==> src/rtl/edc_pkg.sv <==
// edc_pkg: shared hit-vector width and scan FSM states
package edc_pkg;
  localparam int NDATA_DEF = 128;
  typedef enum logic [1:0] {IDLE, SCAN, DONE} state_t;
endpackage

==> src/rtl/lsb_prio_enc.sv <==
// lsb_prio_enc: lowest-set-bit encoder built as a recursive tree of 2:1 merges
module lsb_prio_enc import edc_pkg::*; #(
  parameter int NDATA = NDATA_DEF,
  localparam int NDATA_LOG = $clog2(NDATA)
) (
  input  logic [NDATA-1:0]     in,
  output logic [NDATA_LOG-1:0] idx,
  output logic                 any
);
  if (NDATA == 2) begin : g_leaf
    assign any = |in;
    assign idx = ~in[0];
  end else begin : g_split
    logic [NDATA_LOG-2:0] lo_idx, hi_idx;
    logic                 lo_any, hi_any;
    lsb_prio_enc #(.NDATA(NDATA/2)) u_lo (.in(in[NDATA/2-1:0]), .idx(lo_idx), .any(lo_any));
    lsb_prio_enc #(.NDATA(NDATA/2)) u_hi (.in(in[NDATA-1:NDATA/2]), .idx(hi_idx), .any(hi_any));
    // the lower half wins whenever it has any set bit
    assign any = lo_any | hi_any;
    assign idx = lo_any ? {1'b0, lo_idx} : {1'b1, hi_idx};
  end
endmodule

==> src/rtl/bitidx_enum.sv <==
// bitidx_enum: emits the index of every set bit of a hit vector, lowest first, then pulses done with the count
module bitidx_enum import edc_pkg::*; #(
  parameter int NDATA = NDATA_DEF,
  localparam int NDATA_LOG = $clog2(NDATA)
) (
  input  logic                 clk,
  input  logic                 rst_n,
  input  logic                 start,
  input  logic [NDATA-1:0]     din,
  output logic                 busy,
  output logic [NDATA_LOG-1:0] idx,
  output logic                 idx_valid,
  input  logic                 idx_ready,
  output logic                 done,
  output logic [NDATA_LOG:0]   count
);
  state_t               state, nxt;
  logic [NDATA-1:0]     mask, onehot;
  logic [NDATA_LOG-1:0] enc_idx;
  logic                 any, hs;
  lsb_prio_enc #(.NDATA(NDATA)) u_enc (.in(mask), .idx(enc_idx), .any(any));
  assign idx       = any ? enc_idx : '0;
  assign onehot    = {{(NDATA-1){1'b0}}, 1'b1} << enc_idx;
  assign idx_valid = state == SCAN;
  assign busy      = state != IDLE;
  assign done      = state == DONE;
  assign hs        = idx_valid & idx_ready;
  always_comb begin
    nxt = state == IDLE ? (start ? (|din ? SCAN : DONE) : IDLE) :
          state == SCAN ? ((hs && mask == onehot) ? DONE : SCAN) : IDLE;
  end
  always_ff @(posedge clk or negedge rst_n) begin
    if (!rst_n) begin
      state <= IDLE;
      mask  <= '0;
      count <= '0;
    end else begin
      state <= nxt;
      if (state == IDLE && start) begin
        mask  <= din;
        count <= '0;
      end else if (hs) begin
        mask  <= mask & ~onehot;
        count <= count + 1'b1;
      end
    end
  end
endmodule
==> config.mk <==
export PLATFORM = asap7
export DESIGN_NAME = bitidx_enum
export DESIGN_NICKNAME = d
export VERILOG_FILES = /design/src/rtl/edc_pkg.sv /design/src/rtl/lsb_prio_enc.sv /design/src/rtl/bitidx_enum.sv
export SDC_FILE = /design/constraint.sdc
export NUM_CORES = 1
export LEC_CHECK = 0
export BUFFER_PORTS_ARGS = -buffer_cell BUFx4_ASAP7_75t_R
export CAP_MARGIN = 30
export CORE_MARGIN = 2
export CORE_UTILIZATION = 28
export CORNER = TC
export DETAILED_ROUTE_END_ITERATION = 16
export HOLD_SLACK_MARGIN = 12.0
export SKIP_CTS_REPAIR_TIMING = 1
export SYNTH_ARGS = -nofsm -noshare
export SYNTH_HDL_FRONTEND = slang
export SYNTH_HIERARCHICAL = 1
export SYNTH_MINIMUM_KEEP_SIZE = 0
export SYNTH_SLANG_ARGS = --single-unit
==> constraint.sdc <==
# times in ps, capacitances in fF
create_clock -name clk -period 1090 [get_ports clk]
set_input_delay 54.5 -clock clk [delete_from_list [all_inputs] [get_ports clk]]
set_output_delay 54.5 -clock clk [all_outputs]
set_load 5 [all_outputs]
# [Yosys cells after proc, flatten, opt, wreduce, memory -nomap -nowiden]
# Cells that the tools add are included.
[op_classes] mux=73 bitwise_logic=130 n_eq_ne=3 reduce_logical=70 addsub=1 n_shift=1
[op_table] operator="$mux 128" n=2
[op_table] operator="$and 128x128->128" n=1
[op_table] operator="$eq 128x128->1" n=1
[op_table] operator="$not 128->128" n=1
[op_table] operator="$reduce_or 128->1" n=1
[op_table] operator="$reduce_or 2->1" n=64
[op_table] operator="$shl 1x7->128 const A" n=1
[op_table] operator="$mux 2" n=37
[op_table] operator="$not 1->1" n=64
[op_table] operator="$or 1x1->1" n=63
[op_table] operator="$mux 3" n=16
[op_table] operator="$mux 4" n=8
[op_table] operator="$mux 5" n=4
[op_table] operator="$mux 8" n=2
[op_table] operator="$mux 7" n=2
[op_table] operator="$mux 6" n=2
[op_table] operator="$add 8x1->8 const B" n=1
[op_table] operator="$reduce_bool 2->1" n=2
[op_table] operator="$eq 2x1->1 const B" n=1
[op_table] operator="$eq 2x2->1 const B" n=1
[op_table] operator="$logic_and 1x1->1" n=2
[op_table] operator="$logic_not 2->1" n=1
[op_table] operator="$and 1x1->1" n=1
[word_totals] regBits=138 out_inout_bits=18 inputBits=132

# [Depth between registers and ports, before layout]
# Gate-level depths: netlist (run 1).
[logic_depth] word_depth=13 mapped_depth=25

# [Hierarchy]
# The synthesis (run 1) kept the hierarchy.
[by_module_without_submodules] mod="bitidx_enum" cells_each=1190 n_inst=1 area_each_um2=148.162 seq_area_each_um2=52.313
[by_module_without_submodules] mod="lsb_prio_enc at u_enc.g_split.u_hi.g_split.u_hi.g_split.u_hi.g_split.u_hi.g_split.u_hi.g_split.u_hi ..." cells_each=2 n_inst=64 area_each_um2=0.219 seq_area_each_um2=0.000
[by_module_without_submodules] mod="lsb_prio_enc at u_enc.g_split.u_hi.g_split.u_hi.g_split.u_hi.g_split.u_hi.g_split.u_hi ..." cells_each=4 n_inst=32 area_each_um2=0.321 seq_area_each_um2=0.000
[by_module_without_submodules] mod="lsb_prio_enc at u_enc.g_split.u_hi.g_split.u_hi.g_split.u_hi.g_split.u_hi ..." cells_each=6 n_inst=16 area_each_um2=0.496 seq_area_each_um2=0.000
[by_module_without_submodules] mod="lsb_prio_enc at u_enc.g_split.u_hi.g_split.u_hi.g_split.u_hi ..." cells_each=8 n_inst=8 area_each_um2=0.714 seq_area_each_um2=0.000
[by_module_without_submodules] mod="lsb_prio_enc at u_enc.g_split.u_hi.g_split.u_hi ..." cells_each=10 n_inst=4 area_each_um2=0.904 seq_area_each_um2=0.000
[by_module_without_submodules] mod="lsb_prio_enc at u_enc.g_split.u_hi ..." cells_each=12 n_inst=2 area_each_um2=1.137 seq_area_each_um2=0.000
[by_module_without_submodules] mod="lsb_prio_enc at u_enc" cells_each=14 n_inst=1 area_each_um2=1.327 seq_area_each_um2=0.000

# [Least setup slack after synthesis (run 1)]
# Ideal clock, no wire load.
[synth_path] path_type="reg-to-reg" start="register mask[1]" end="register state[1]" setup_ps=28.0 path_slack_ps=381.4 arrival_ps=680.7 t_required_ps=1062.0 path_stages_with_launch=25 cell_sequence="DFFASRHQNx1 INVx1 OR2x6 AND2x2 AO21x1 AND2x2 AO21x1 AND2x2 AO21x2 AND2x2 AO21x2 AND2x2 AO21x2 AND2x2 AO21x2 BUFx3 NOR2x1 AND2x2 BUFx2 AOI21x1 OR4x1 OR4x1 OR5x1 OR4x1 OAI22x1"
[synth_between] elab_chain_len=13 word_cells_on_any_way=18
[synth_rtl] item="start: declaration" line_no="bitidx_enum.sv:18" text="logic [NDATA-1:0] mask, onehot;"
[synth_rtl] item="start signal: assignment" line_no="bitidx_enum.sv:40" text="mask <= din;"
[synth_rtl] item="start signal: assignment" line_no="bitidx_enum.sv:43" text="mask <= mask & ~onehot;"
[synth_rtl] item="$reduce_or 2->1" line_no="lsb_prio_enc.sv:11" text="assign any = |in;"
[synth_rtl] item="net u_enc.g_split.u_lo.g_split.u_lo.g_split.u_lo.g_split.u_lo.g_split.u_lo.g_split.lo_any" line_no="lsb_prio_enc.sv:15" text="logic lo_any, hi_any;"
[synth_rtl] item="$mux 2" line_no="lsb_prio_enc.sv:20" text="assign idx = lo_any ? {1'b0, lo_idx} : {1'b1, hi_idx};"
[synth_rtl] item="net u_enc.g_split.u_lo.g_split.u_lo.g_split.u_lo.g_split.u_lo.g_split.lo_idx[0]" line_no="lsb_prio_enc.sv:14" text="logic [NDATA_LOG-2:0] lo_idx, hi_idx;"
[synth_rtl] item="$mux 3" line_no="lsb_prio_enc.sv:20"
[synth_rtl] item="net u_enc.g_split.u_lo.g_split.u_lo.g_split.u_lo.g_split.lo_idx[0]" line_no="lsb_prio_enc.sv:14"
[synth_rtl] item="$mux 4" line_no="lsb_prio_enc.sv:20"
[synth_rtl] item="net u_enc.g_split.u_lo.g_split.u_lo.g_split.lo_idx[0]" line_no="lsb_prio_enc.sv:14"
[synth_rtl] item="[1 not listed]"
[synth_rtl] item="net u_enc.g_split.u_lo.g_split.lo_idx[0]" line_no="lsb_prio_enc.sv:14"
[synth_rtl] item="[1 not listed]"
[synth_rtl] item="net u_enc.g_split.lo_idx[0]" line_no="lsb_prio_enc.sv:14"
[synth_rtl] item="$mux 7" line_no="lsb_prio_enc.sv:20"
[synth_rtl] item="net enc_idx[0]" line_no="bitidx_enum.sv:19" text="logic [NDATA_LOG-1:0] enc_idx;"
[synth_rtl] item="$shl 1x7->128" line_no="bitidx_enum.sv:23" text="assign onehot = {{(NDATA-1){1'b0}}, 1'b1} << enc_idx;"
[synth_rtl] item="$eq 128x128->1" line_no="bitidx_enum.sv:30" text="state == SCAN ? ((hs && mask == onehot) ? DONE : SCAN) : IDLE;"
[synth_rtl] item="$logic_and 1x1->1" line_no="bitidx_enum.sv:30"
[synth_rtl] item="$mux 2 (2 in series)" line_no="bitidx_enum.sv:30"
[synth_rtl] item="$mux 2" line_no="bitidx_enum.sv:29" text="nxt = state == IDLE ? (start ? (|din ? SCAN : DONE) : IDLE) :"
[synth_rtl] item="net nxt[1]" line_no="bitidx_enum.sv:17" text="state_t state, nxt;"
[synth_rtl] item="end signal: assignment" line_no="bitidx_enum.sv:38" text="state <= nxt;"
[synth_rtl] item="end: declaration" line_no="bitidx_enum.sv:17"
# The timed path passes the listed nets, and every way through them passes these cells.
# A chain may end at the register's enable or synchronous reset.

# [Final worst setup path (run 1)]
[layout_path] start="register mask[6]" end="register state[1]"
[layout_between] elab_chain_len=13 word_cells_on_any_way=19
[layout_rtl] item="$reduce_or 2->1" line_no="lsb_prio_enc.sv:11"
[layout_rtl] item="net u_enc.g_split.u_lo.g_split.u_lo.g_split.u_lo.g_split.u_lo.g_split.u_hi.g_split.hi_any" line_no="lsb_prio_enc.sv:15"
[layout_rtl] item="$or 1x1->1" line_no="lsb_prio_enc.sv:19" text="assign any = lo_any | hi_any;"
[layout_rtl] item="net u_enc.g_split.u_lo.g_split.u_lo.g_split.u_lo.g_split.u_lo.g_split.hi_any" line_no="lsb_prio_enc.sv:15"
[layout_rtl] item="$or 1x1->1" line_no="lsb_prio_enc.sv:19"
[layout_rtl] item="net u_enc.g_split.u_lo.g_split.u_lo.g_split.u_lo.g_split.lo_any" line_no="lsb_prio_enc.sv:15"
[layout_rtl] item="$or 1x1->1" line_no="lsb_prio_enc.sv:19"
[layout_rtl] item="net u_enc.g_split.u_lo.g_split.u_lo.g_split.lo_any" line_no="lsb_prio_enc.sv:15"
[layout_rtl] item="[1 not listed]"
[layout_rtl] item="net u_enc.g_split.u_lo.g_split.lo_any" line_no="lsb_prio_enc.sv:15"
[layout_rtl] item="[1 not listed]"
[layout_rtl] item="net u_enc.g_split.lo_any" line_no="lsb_prio_enc.sv:15"
[layout_rtl] item="$mux 7" line_no="lsb_prio_enc.sv:20"
[layout_rtl] item="net enc_idx[6]" line_no="bitidx_enum.sv:19"
[layout_rtl] item="$shl 1x7->128" line_no="bitidx_enum.sv:23"
[layout_rtl] item="$eq 128x128->1" line_no="bitidx_enum.sv:30"
[layout_rtl] item="$logic_and 1x1->1" line_no="bitidx_enum.sv:30"
[layout_rtl] item="$mux 2 (2 in series)" line_no="bitidx_enum.sv:30"
[layout_rtl] item="$mux 2" line_no="bitidx_enum.sv:29"
[layout_rtl] item="net nxt[1]" line_no="bitidx_enum.sv:17"
# The timed path passes the listed nets, and every way through them passes these cells.

==> results of run 1 <==
==> cells in the mapped netlist, types with 2 or more instances <==
| library cell | number |
|---|---|
| INVx2 | 60 |
| AND3x1 | 38 |
| OR2x2 | 78 |
| AND4x1 | 10 |
| AND2x2 | 150 |
| AOI21x1 | 187 |
| OAI22x1 | 2 |
| NAND2x1 | 68 |
| BUFx3 | 9 |
| AND5x1 | 2 |
| DFFASRHQNx1 | 138 |
| OR5x1 | 45 |
| INVx3 | 3 |
| OR4x1 | 52 |
| AO21x2 | 56 |
| AO221x1 | 2 |
| AO33x2 | 18 |
| BUFx2 | 99 |
| OA21x2 | 3 |
| AO21x1 | 302 |
| OR3x1 | 9 |
| INVx1 | 210 |
| OAI21x1 | 5 |
| XNOR2x2 | 8 |
| AO222x2 | 2 |
| AO22x1 | 4 |
| NOR2x1 | 9 |
| AO32x1 | 43 |
| OR2x4 | 3 |
| OR2x6 | 64 |
==> sequential cells by signal (all words and copies together), names as in the netlist <==
register,cells
count,8
mask,128
state,2
==> layout by cell type, fill, tap and decap left out, types with 4 or more instances in the layout <==
cell	Yosys	routed
BUFx3	9	8
AND2x2	150	150
OR5x1	45	45
DFFASRHQNx1	138	138
NAND2x1	68	68
AO32x1	43	43
OR4x1	52	52
AO22x1	4	4
BUFx10	0	5
AOI21x1	187	187
AO21x1	302	302
AND3x1	38	38
AND4x1	10	10
BUFx16f	0	16
AO33x2	18	18
OR2x2	78	78
XNOR2x2	8	8
OAI21x1	5	5
AO21x2	56	56
BUFx2	99	133
INVx1	210	210
INVx2	60	60
BUFx4	0	149
OR2x6	64	64
TIEHIx1	1	138
NOR2x1	9	9
OR3x1	9	9
INVx3	3	7
==> final cells by class <==
| class | count | area [um^2] | share of cell area (%) |
|---|---|---|---|
| Tie cell | 138 | 6.036 | 2.606 |
| Tap cell | 241 | 7.028 | 3.034 |
| Clock inverter | 8 | 0.6561 | 0.2832 |
| Sequential cell | 138 | 52.31 | 22.58 |
| Clock buffer | 24 | 6.474 | 2.795 |
| Multi-Input combinational cell | 1163 | 119.9 | 51.76 |
| Timing Repair Buffer | 292 | 26.33 | 11.37 |
| Inverter | 273 | 12.90 | 5.570 |
==> logic make-up after synthesis <==
| kind of cell | Yosys count | synth area share [%] |
|---|---|---|
| other cells | 1 | 0.02263 |
| simple gates | 530 | 28.17 |
| compound gates | 625 | 33.20 |
| flops | 138 | 27.06 |
| xor+xnor | 8 | 0.6638 |
| buf+inv | 382 | 10.88 |
==> metal layers <==
metal  global-route usage [%]  up-vias
M7                          0        -
M6                          0        0
M5                      3.298        9
M4                      4.019      286
M3                      17.68     1593
M2                      18.73     9777
M1                          -     6315
==> worst max path at each step <==
stage | cells after the start | start | to | slack [ps]
2_1_floorplan | 24 | mask[1] | state[1] | 381
3_3_place_gp | 18 | mask[10] | state[1] | 265
3_5_place_dp | 18 | mask[10] | state[1] | 253
4_1_cts | 18 | mask[10] | state[1] | 255
5_1_grt | 18 | mask[10] | state[1] | 219
6_report | 18 | mask[6] | state[1] | 225
==> worst max-delay path: stages, from the launching register on <==
cell and delay, ps:
DFFASRHQNx1 73, INVx1 27, OR2x6 32, OR2x2 22, OR2x2 28, OR2x2 33
OR2x2 35, OR2x4 42, INVx3 31, AO21x2 57, INVx1 39, AND3x1 69
BUFx3 65, AO33x2 56, OR5x1 47, OR5x1 44, OR5x1 47, OR4x1 50
OAI22x1 18
==> stage by stage <==
step / utilization [%] / worst slack (ps) / hold WS, ps
after detailed placement: 31.60 / 253.0 / 73.49
after global routing: 34.12 / 219.4 / 15.17
after floorplan: - / 381.4 / 33.34
after global placement: 31.60 / 264.9 / 72.70
after CTS: 32.65 / 254.8 / -5.661
final: 34.12 / 224.7 / 16.96
==> report_power, final <==
| part | internal (mW) | switching (mW) | leakage, nW | total, mW |
|---|---|---|---|---|
| Combinational | 0.476 | 0.843 | 188 | 1.32 |
| Sequential | 0.111 | 0.0210 | 19.9 | 0.132 |
| Clock | 0.128 | 0.0737 | 10.8 | 0.201 |
==> run_results.csv, run 1 <==
group,metric,value,unit
detailed_routing,routed-wl-m3,3.416,mm
detailed_routing,routed_wl,7.133,mm
die,coreArea,678.8,um^2
detailed_routing,maxUsedRoutingLayer,"M6",
clock_tree,cts_htree_levels,4,
setup_path,crit_path_max_fanout,25,
min_path,worstHoldStart,"din[61]",
detailed_routing,drt_iter0_drc,428,
placed_design,placed_area,214.5,um^2
min_path,hold_path_class,"input pin to flop",
yosys,postSynthCellCount,1684,
setup_path,worstReg2RegEnd,"state[1]",
layout,antenna_cells,0,
detailed_routing,vias,17980,
yosys,synth_top_area_share,27.06,%
setup_path,r2r_start,"mask[6]",
clock_tree,cts_sinks,138,
timing,finalClockSkew,8.427,ps
detailed_routing,m2_length,2.448,mm
detailed_routing,viasPerCell,7.896,
yosys,ys_seq_area_share,27.06,%
detailed_routing,wl_per_cell,3.133,um
timing,period_minus_slack,865.3,ps
timing,slew_headroom,18.50,%
grt,grt_overflow,0,
placed_design,io_buffers,149,
timing,max_freq,1156,MHz
yosys,yosys_warnings,159,
detailed_routing,remaining_drc_errors,0,
placed_design,dp.cells,2113,
setup_path,crit_type,"flop to flop",
die,initial_core_util,28.47,%
die,die_x,30.27,um
yosys,ys_ff_latch,138,
setup_path,crit_arrival,924,ps
timing,worstMarginPinSlew,260.8,ps
pwr,p_per_area,7131,nW/um^2
timing,slew_viol_final,0,
placed_design,place_congestion,0.6591,
timing,fin_tns_setup,0,ps
min_path,hold_path_depth,3,
yosys,yosysUniqueCellTypes,35,
clock_tree,cts_buffers,17,
layout,nNetsFinal,2155,
layout,fillers,3403,
die,ios,150,
setup_path,critical_path_required,1148,ps
grt,grt_max_degree,100,
layout,instances_no_fill,2277,
setup_path,ff2ff_setup_slack,225,ps
yosys,syn_area,193.3,um^2
grt,grt_pass1_vias,14847,
yosys,async_flop_share,100.0,%
layout,syn_to_final_growth,19.85,%
setup_path,reg2regPathDepth,18,
layout,final_cell_area,231.6,um^2
grt,grt_usage,8.933,%
detailed_routing,final_antenna_net_count,0,
pwr,ir_drop,0.006638,V
clock_tree,cts.clk_slew.worst_paths,13,ps
die,num_rows,96,
die,dieArea,916.5,um^2
pwr,p_leak,218.2,nW
pwr,power,1.652,mW
layout,drive_above_1_share,37.87,%
timing,setup-violations-final,0,
clock_tree,root_buffer,"BUFx8",
min_path,min_to,"mask[61]",
yosys,avgSynthCellArea,0.1148,um^2
detailed_routing,wl_m4,898,um
timing,rsz0062_at_grt,"no",
job,maxCapViolCount,0,
yosys,synth_area_leaders,"DFFASRHQNx1, AO21x1, AOI21x1",
placed_design,hpwl,5.535,mm
die,die_h,30.27,um
detailed_routing,drt-pass1-iter-count,4,
clock_tree,clockBufferDepth,2,
yosys,synthFlopType,"DFFASRHQNx1",
grt,grt_pass1_wl,9.902,mm
timing,finalHoldViolCount,0,
timing,finalCritPeriodShare,79.38,%
setup_path,end_kind,"flop",
clock_tree,cts_tree,"done",
outcome,outcome,"finished clean",
yosys,synth_largest_area_cell,"DFFASRHQNx1",
setup_path,cp-start-kind,"flop",
clock_tree,clock_latency,85,ps
Note: power is estimated with default switching activity, not from simulation.
==> run 2, diff against run 1 <==
clock period = 700 ps   (was 1090 ps; I/O delays follow)
==> run_results.csv, run 2 (synthesis gave the netlist of run 1 again) <==
group,metric,value,unit
die,initial_core_util,28.47,%
timing,timing.final.ws_setup,-12.14,ps
clock_tree,cts_buffers,17,
layout,layout_commonest_cell,"AO21x1",
timing,worstMarginPinSlew,250.0,ps
timing,finalCritPeriodShare,101.7,%
pwr,p_leak,275.8,nW
clock_tree,cts.clk_slew.worst_paths,17,ps
placed_design,dp_slack,-15.09,ps
clock_tree,cts_sinks,138,
detailed_routing,drt_iter0_drc,465,
placed_design,io_buffers,149,
layout,top_register,"mask",
detailed_routing,vias,19397,
timing,finalHoldViolCount,0,
die,coreArea,678.8,um^2
timing,slew_viol_final,0,
detailed_routing,viasPerCell,7.287,
grt,grt.busiest_layer,"M2",
grt,use_m4,3.737,%
job,maxCapViolCount,0,
pwr,p_per_area,11630,nW/um^2
layout,largest_reg_flops,128,
layout,nNetsFinal,2540,
die,dieArea,916.5,um^2
grt,grt_pass1_vias,15909,
grt,grt_pass1_wl,10.21,mm
layout,fillers,3402,
grt,use_m2,19.29,%
timing,rsz0062_at_grt,"yes",
detailed_routing,remaining_drc_errors,0,
min_path,hold_path_class,"input pin to flop",
setup_path,crit_path_max_fanout,8,
detailed_routing,routed_wl,7.429,mm
timing,max_freq,1404,MHz
layout,drive_above_1_share,48.00,%
detailed_routing,final_antenna_net_count,0,
detailed_routing,wl_per_cell,2.791,um
setup_path,cp-start-kind,"flop",
grt,grt_usage,9.165,%
placed_design,place_congestion,0.7141,
clock_tree,clock_latency,83,ps
die,num_rows,96,
placed_design,hpwl,6.013,mm
die,die_h,30.27,um
setup_path,crit_type,"flop to flop",
layout,antenna_cells,0,
die,die_x,30.27,um
grt,grt_max_degree,138,
setup_path,cpPeakStageDelay,63,ps
pwr,ir_drop,0.008577,V
setup_path,critPathSlowestCell,"DFFASRHQNx1",
die,ios,150,
outcome,outcome,"finished, violations left",
clock_tree,root_buffer,"BUFx8",
setup_path,critical_path_required,759,ps
timing,setup-violations-final,2,
layout,syn_to_final_growth,37.37,%
layout,largestRegisters,"mask x128, count x8, state x2",
timing,slew_headroom,21.89,%
setup_path,crit_arrival,771,ps
setup_path,crit_path_cell_trace,"INVx2, OR2x6, AND2x4, AO21x1, AND2x2, AO21x1, AND2x2, AO21x2, AND2x2, AO21x2, AND2x2, AO21x2, AND2x2, AO21x2, BUFx6f, OR2x2, OR4x1, AO32x1, OR5x1, OR5x1, OR4x1, OR4x1, OAI22x1",
timing,finalClockSkew,7.622,ps
clock_tree,clockBufferDepth,2,
grt,grt_overflow,0,
clock_tree,cts_tree,"done",
setup_path,ff2ff_setup_slack,-12,ps
layout,regArea,52.31,um^2
layout,mostFrequentLayoutCells,"AO21x1, BUFx2, BUFx3",
setup_path,end_kind,"flop",
outcome,violations,"negative setup slack",
detailed_routing,drt-pass1-iter-count,5,
grt,use_m3,18.49,%
layout,fin_util,39.11,%
clock_tree,cts_htree_levels,4,
setup_path,crit_path_frequent_cell,"AND2x2",
timing,period_minus_slack,712.1,ps
layout,multi_input_area,120.2,um^2
run 2: cell count changes in the layout (fill, tap and decap cells not counted), moves of 2 or more:
cell,before,now
AND2x2,150,146
AND2x4,0,4
AND3x1,38,34
CKINVDCx5p33,0,3
BUFx10,5,2
BUFx3,8,228
BUFx6f,3,20
INVx3,7,4
INVx1,210,208
INVx6,0,3
INVx2,60,62
BUFx2,133,276
AND3x2,0,4
run 2: per-layer routing:
metal / part of all wire [%] / vias to the layer above / wire length [um]
M1: - / 7085 / -
M2: 34 / 10503 / 2522
M3: 48 / 1541 / 3601
M4: 12 / 262 / 917
M5: 5.2 / 6 / 384
M6: 0.040 / 0 / 3
M7: 0 / - / 0
run 2: worst paths after layout:
path	start	end	depth (start not counted)
worst max-delay path	mask[0]	state[1]	23
max in group asynchronous	rst_n	count[4]	9
worst min register to register	mask[127]	mask[127]	2
worst max register to register	mask[0]	state[1]	23
worst min-delay path	din[106]	mask[106]	4
min in group asynchronous	rst_n	mask[78]	6
run 2: worst max-delay path, delay by kind of cell, from the launching register on:
| family | cells | cell delay, ps |
|---|---|---|
| flip-flops | 1 | 63 |
| AO/OA/AOI/OAI | 8 | 203 |
| AND/OR/NAND/NOR | 13 | 380 |
| buffers and inverters | 2 | 41 |
run 2: power by group:
part	total (mW)	internal [mW]	switching [mW]	leakage (nW)
Sequential	0.190	0.173	0.0173	19.9
Clock	0.307	0.183	0.124	10.6
Combinational	2.59	1.16	1.43	245
run 2: through the flow:
| stage | power, mW | cell area [um^2] | instances | setup TNS (ps) | hold WS [ps] |
|---|---|---|---|---|---|
| floorplan | 1.922 | 199.4 | 1821 | 0 | 13.84 |
| global placement | 2.631 | 236.0 | 2346 | -9.679 | 32.90 |
| detailed placement | 2.639 | 236.0 | 2346 | -19.89 | 32.92 |
| CTS | 2.954 | 243.6 | 2378 | -23.59 | -58.36 |
| global route | 3.133 | 265.5 | 2662 | -34.25 | 11.77 |
| finish | 3.087 | 265.5 | 2662 | -16.96 | 14.01 |
run 2: cell type report:
type,instances,area share (%)
Multi-Input combinational cell,1163,45.27
Timing Repair Buffer,677,22.37
Sequential cell,138,19.70
Inverter,273,4.871
Tap cell,241,2.647
Tie cell,138,2.273
Clock buffer,19,2.142
Clock inverter,13,0.7303
==> run 3, diff against run 2 <==
CTS_BUF_LIST = BUFx16f_ASAP7_75t_R   (was unset)
==> run_results.csv, run 3 (synthesis gave the netlist of run 1 again) <==
group,metric,value,unit
layout,instances_no_fill,2519,
clock_tree,clock_latency,65,ps
pwr,p_sw,1.575,mW
timing,period_minus_slack,709.6,ps
outcome,violations,"negative setup slack",
setup_path,critical_path_required,740,ps
detailed_routing,vias,18823,
layout,antenna_cells,0,
detailed_routing,routed_wl,7.308,mm
setup_path,crit_path_max_fanout,20,
timing,finalClockSkew,7.139,ps
clock_tree,clockBufferDepth,2,
setup_path,startpoint,"mask[0]",
pwr,pwr-share-seq,6.2,%
clock_tree,cts_tree,"done",
layout,fin_util,37.59,%
layout,largest_reg_flops,128,
layout,nNetsFinal,2397,
detailed_routing,remaining_drc_errors,0,
timing,max_freq,1409,MHz
grt,grt_max_degree,138,
die,die_h,30.27,um
min_path,hold_path_class,"input pin to async pin",
setup_path,crit_arrival,750,ps
detailed_routing,drt_iter0_drc,437,
layout,drive_above_1_share,44.91,%
layout,fillers,3373,
timing,holdWs,13.64,ps
pwr,swShare,50.97,%
grt,grt_overflow,0,
die,ios,150,
clock_tree,cts_buffers,17,
grt,grt_pass1_vias,15903,
setup_path,endpoint,"state[1]",
clock_tree,cts_sinks,138,
pwr,power,3.089,mW
clock_tree,cts_htree_levels,4,
detailed_routing,drt-pass1-iter-count,6,
die,initial_core_util,28.47,%
outcome,outcome,"finished, violations left",
grt,grt_usage,9.155,%
grt,grt_pass1_wl,10.20,mm
die,dieArea,916.5,um^2
layout,largestRegisters,"mask x128, count x8, state x2",
pwr,p_per_area,12110,nW/um^2
pwr,ir_drop,0.007775,V
timing,finalHoldViolCount,0,
setup_path,worstReg2RegEnd,"state[1]",
pwr,p_comb_share,84.1,%
detailed_routing,final_antenna_net_count,0,
timing,setup-violations-final,2,
placed_design,io_buffers,149,
placed_design,place_congestion,0.7141,
setup_path,cp-start-kind,"flop",
detailed_routing,viasPerCell,7.472,
setup_path,ff2ff_setup_slack,-10,ps
die,die_x,30.27,um
pwr,pwr-share-clk,9.8,%
timing,worstMarginPinSlew,251.6,ps
pwr,p_leak,265.3,nW
layout,mostFrequentLayoutCells,"AO21x1, BUFx3, INVx1",
layout,syn_to_final_growth,32.01,%
setup_path,crit_type,"flop to flop",
job,maxCapViolCount,0,
setup_path,end_kind,"flop",
detailed_routing,wl_per_cell,2.901,um
die,coreArea,678.8,um^2
pwr,p_int,1.514,mW
timing,finalCritPeriodShare,101.4,%
placed_design,dp.cells,2346,
layout,multi_input_area,120.4,um^2
timing,timing.final.ws_setup,-9.617,ps
placed_design,hpwl,6.013,mm
clock_tree,root_buffer,"BUFx16f",
layout,top_register,"mask",
timing,rsz0062_at_grt,"yes",
timing,slew_headroom,21.39,%
layout,layout_commonest_cell,"AO21x1",
timing,slew_viol_final,0,
setup_path,reg2regPathDepth,24,
die,num_rows,96,
setup_path,r2r_start,"mask[0]",
layout,final_cell_area,255.2,um^2
placed_design,placed_area,236.0,um^2
placed_design,dp_slack,-15.09,ps
clock_tree,cts.clk_slew.worst_paths,12,ps
layout,regArea,52.31,um^2
timing,fin_tns_setup,-12.11,ps
==> run 3: cell count changes in the layout (fill, tap and decap cells not counted) <==
cell,delta
AND2x2,-1
BUFx3,+2
BUFx2,-145
INVx2,+2
AND2x4,+1
AND3x1,-2
AND4x2,+1
NOR2x1,-1
BUFx8,-2
NOR2x2,+1
AND4x1,-1
AND3x2,+2
BUFx10,-1
BUFx16f,+1
==> run 3: worst max-delay path, cell delays in order (launching register included) <==
cell         delay, ps
DFFASRHQNx1         62
INVx2               15
OR2x6               29
AND2x4              18
AO21x1              21
AND2x2              19
AO21x1              21
AND2x2              19
AO21x2              24
AND2x2              19
AO21x2              24
AND2x2              19
AO21x2              24
AND2x2              19
AO21x2              34
BUFx3               23
NAND2x1             13
NOR2x1              25
BUFx6f              34
AND3x1              29
OR4x1               38
OR4x1               37
OR5x1               50
OR4x1               43
OAI22x1             19
==> run 3: cell type report <==
type,count,area share [%]
tie,138,2.366
tap,241,2.754
inverter,273,5.068
multi-input combinational,1163,47.17
clock inverter,15,0.8057
clock buffer,17,2.137
sequential,138,20.50
timing repair buffer,534,19.20
==> run 3: per-layer routing <==
metal | up-vias | global-route usage (%) | routed length (um) | part of all wire [%]
M1 | 6799 | - | - | -
M2 | 10140 | 19.28 | 2429 | 33
M3 | 1609 | 18.48 | 3532 | 48
M4 | 260 | 3.729 | 952 | 13
M5 | 15 | 3.212 | 381 | 5.2
M6 | 0 | 0 | 12 | 0.16
M7 | - | 0 | 0 | 0
==> run 3: power groups by stage <==
| stage | Combinational [mW] | Clock, mW | Sequential, mW |
|---|---|---|---|
| 6_report | 2.60 | 0.301 | 0.190 |
| 5_1_grt | 2.63 | 0.313 | 0.192 |
| 4_1_cts | 2.45 | 0.304 | 0.190 |
| 3_5_place_dp | 2.45 | 0 | 0.193 |
| 3_3_place_gp | 2.44 | 0 | 0.193 |
| 2_1_floorplan | 1.72 | 0 | 0.198 |
==> run 3: how the worst min path moves through the flow <==
stage,from,end,slack (ps),cells after the start
floorplan,rst_n,count[0],14,0
global route,din[27],mask[27],14,3
detailed placement,rst_n,mask[78],33,1
CTS,rst_n,mask[78],-40,1
global placement,rst_n,mask[78],33,1
finish,rst_n,mask[78],14,4
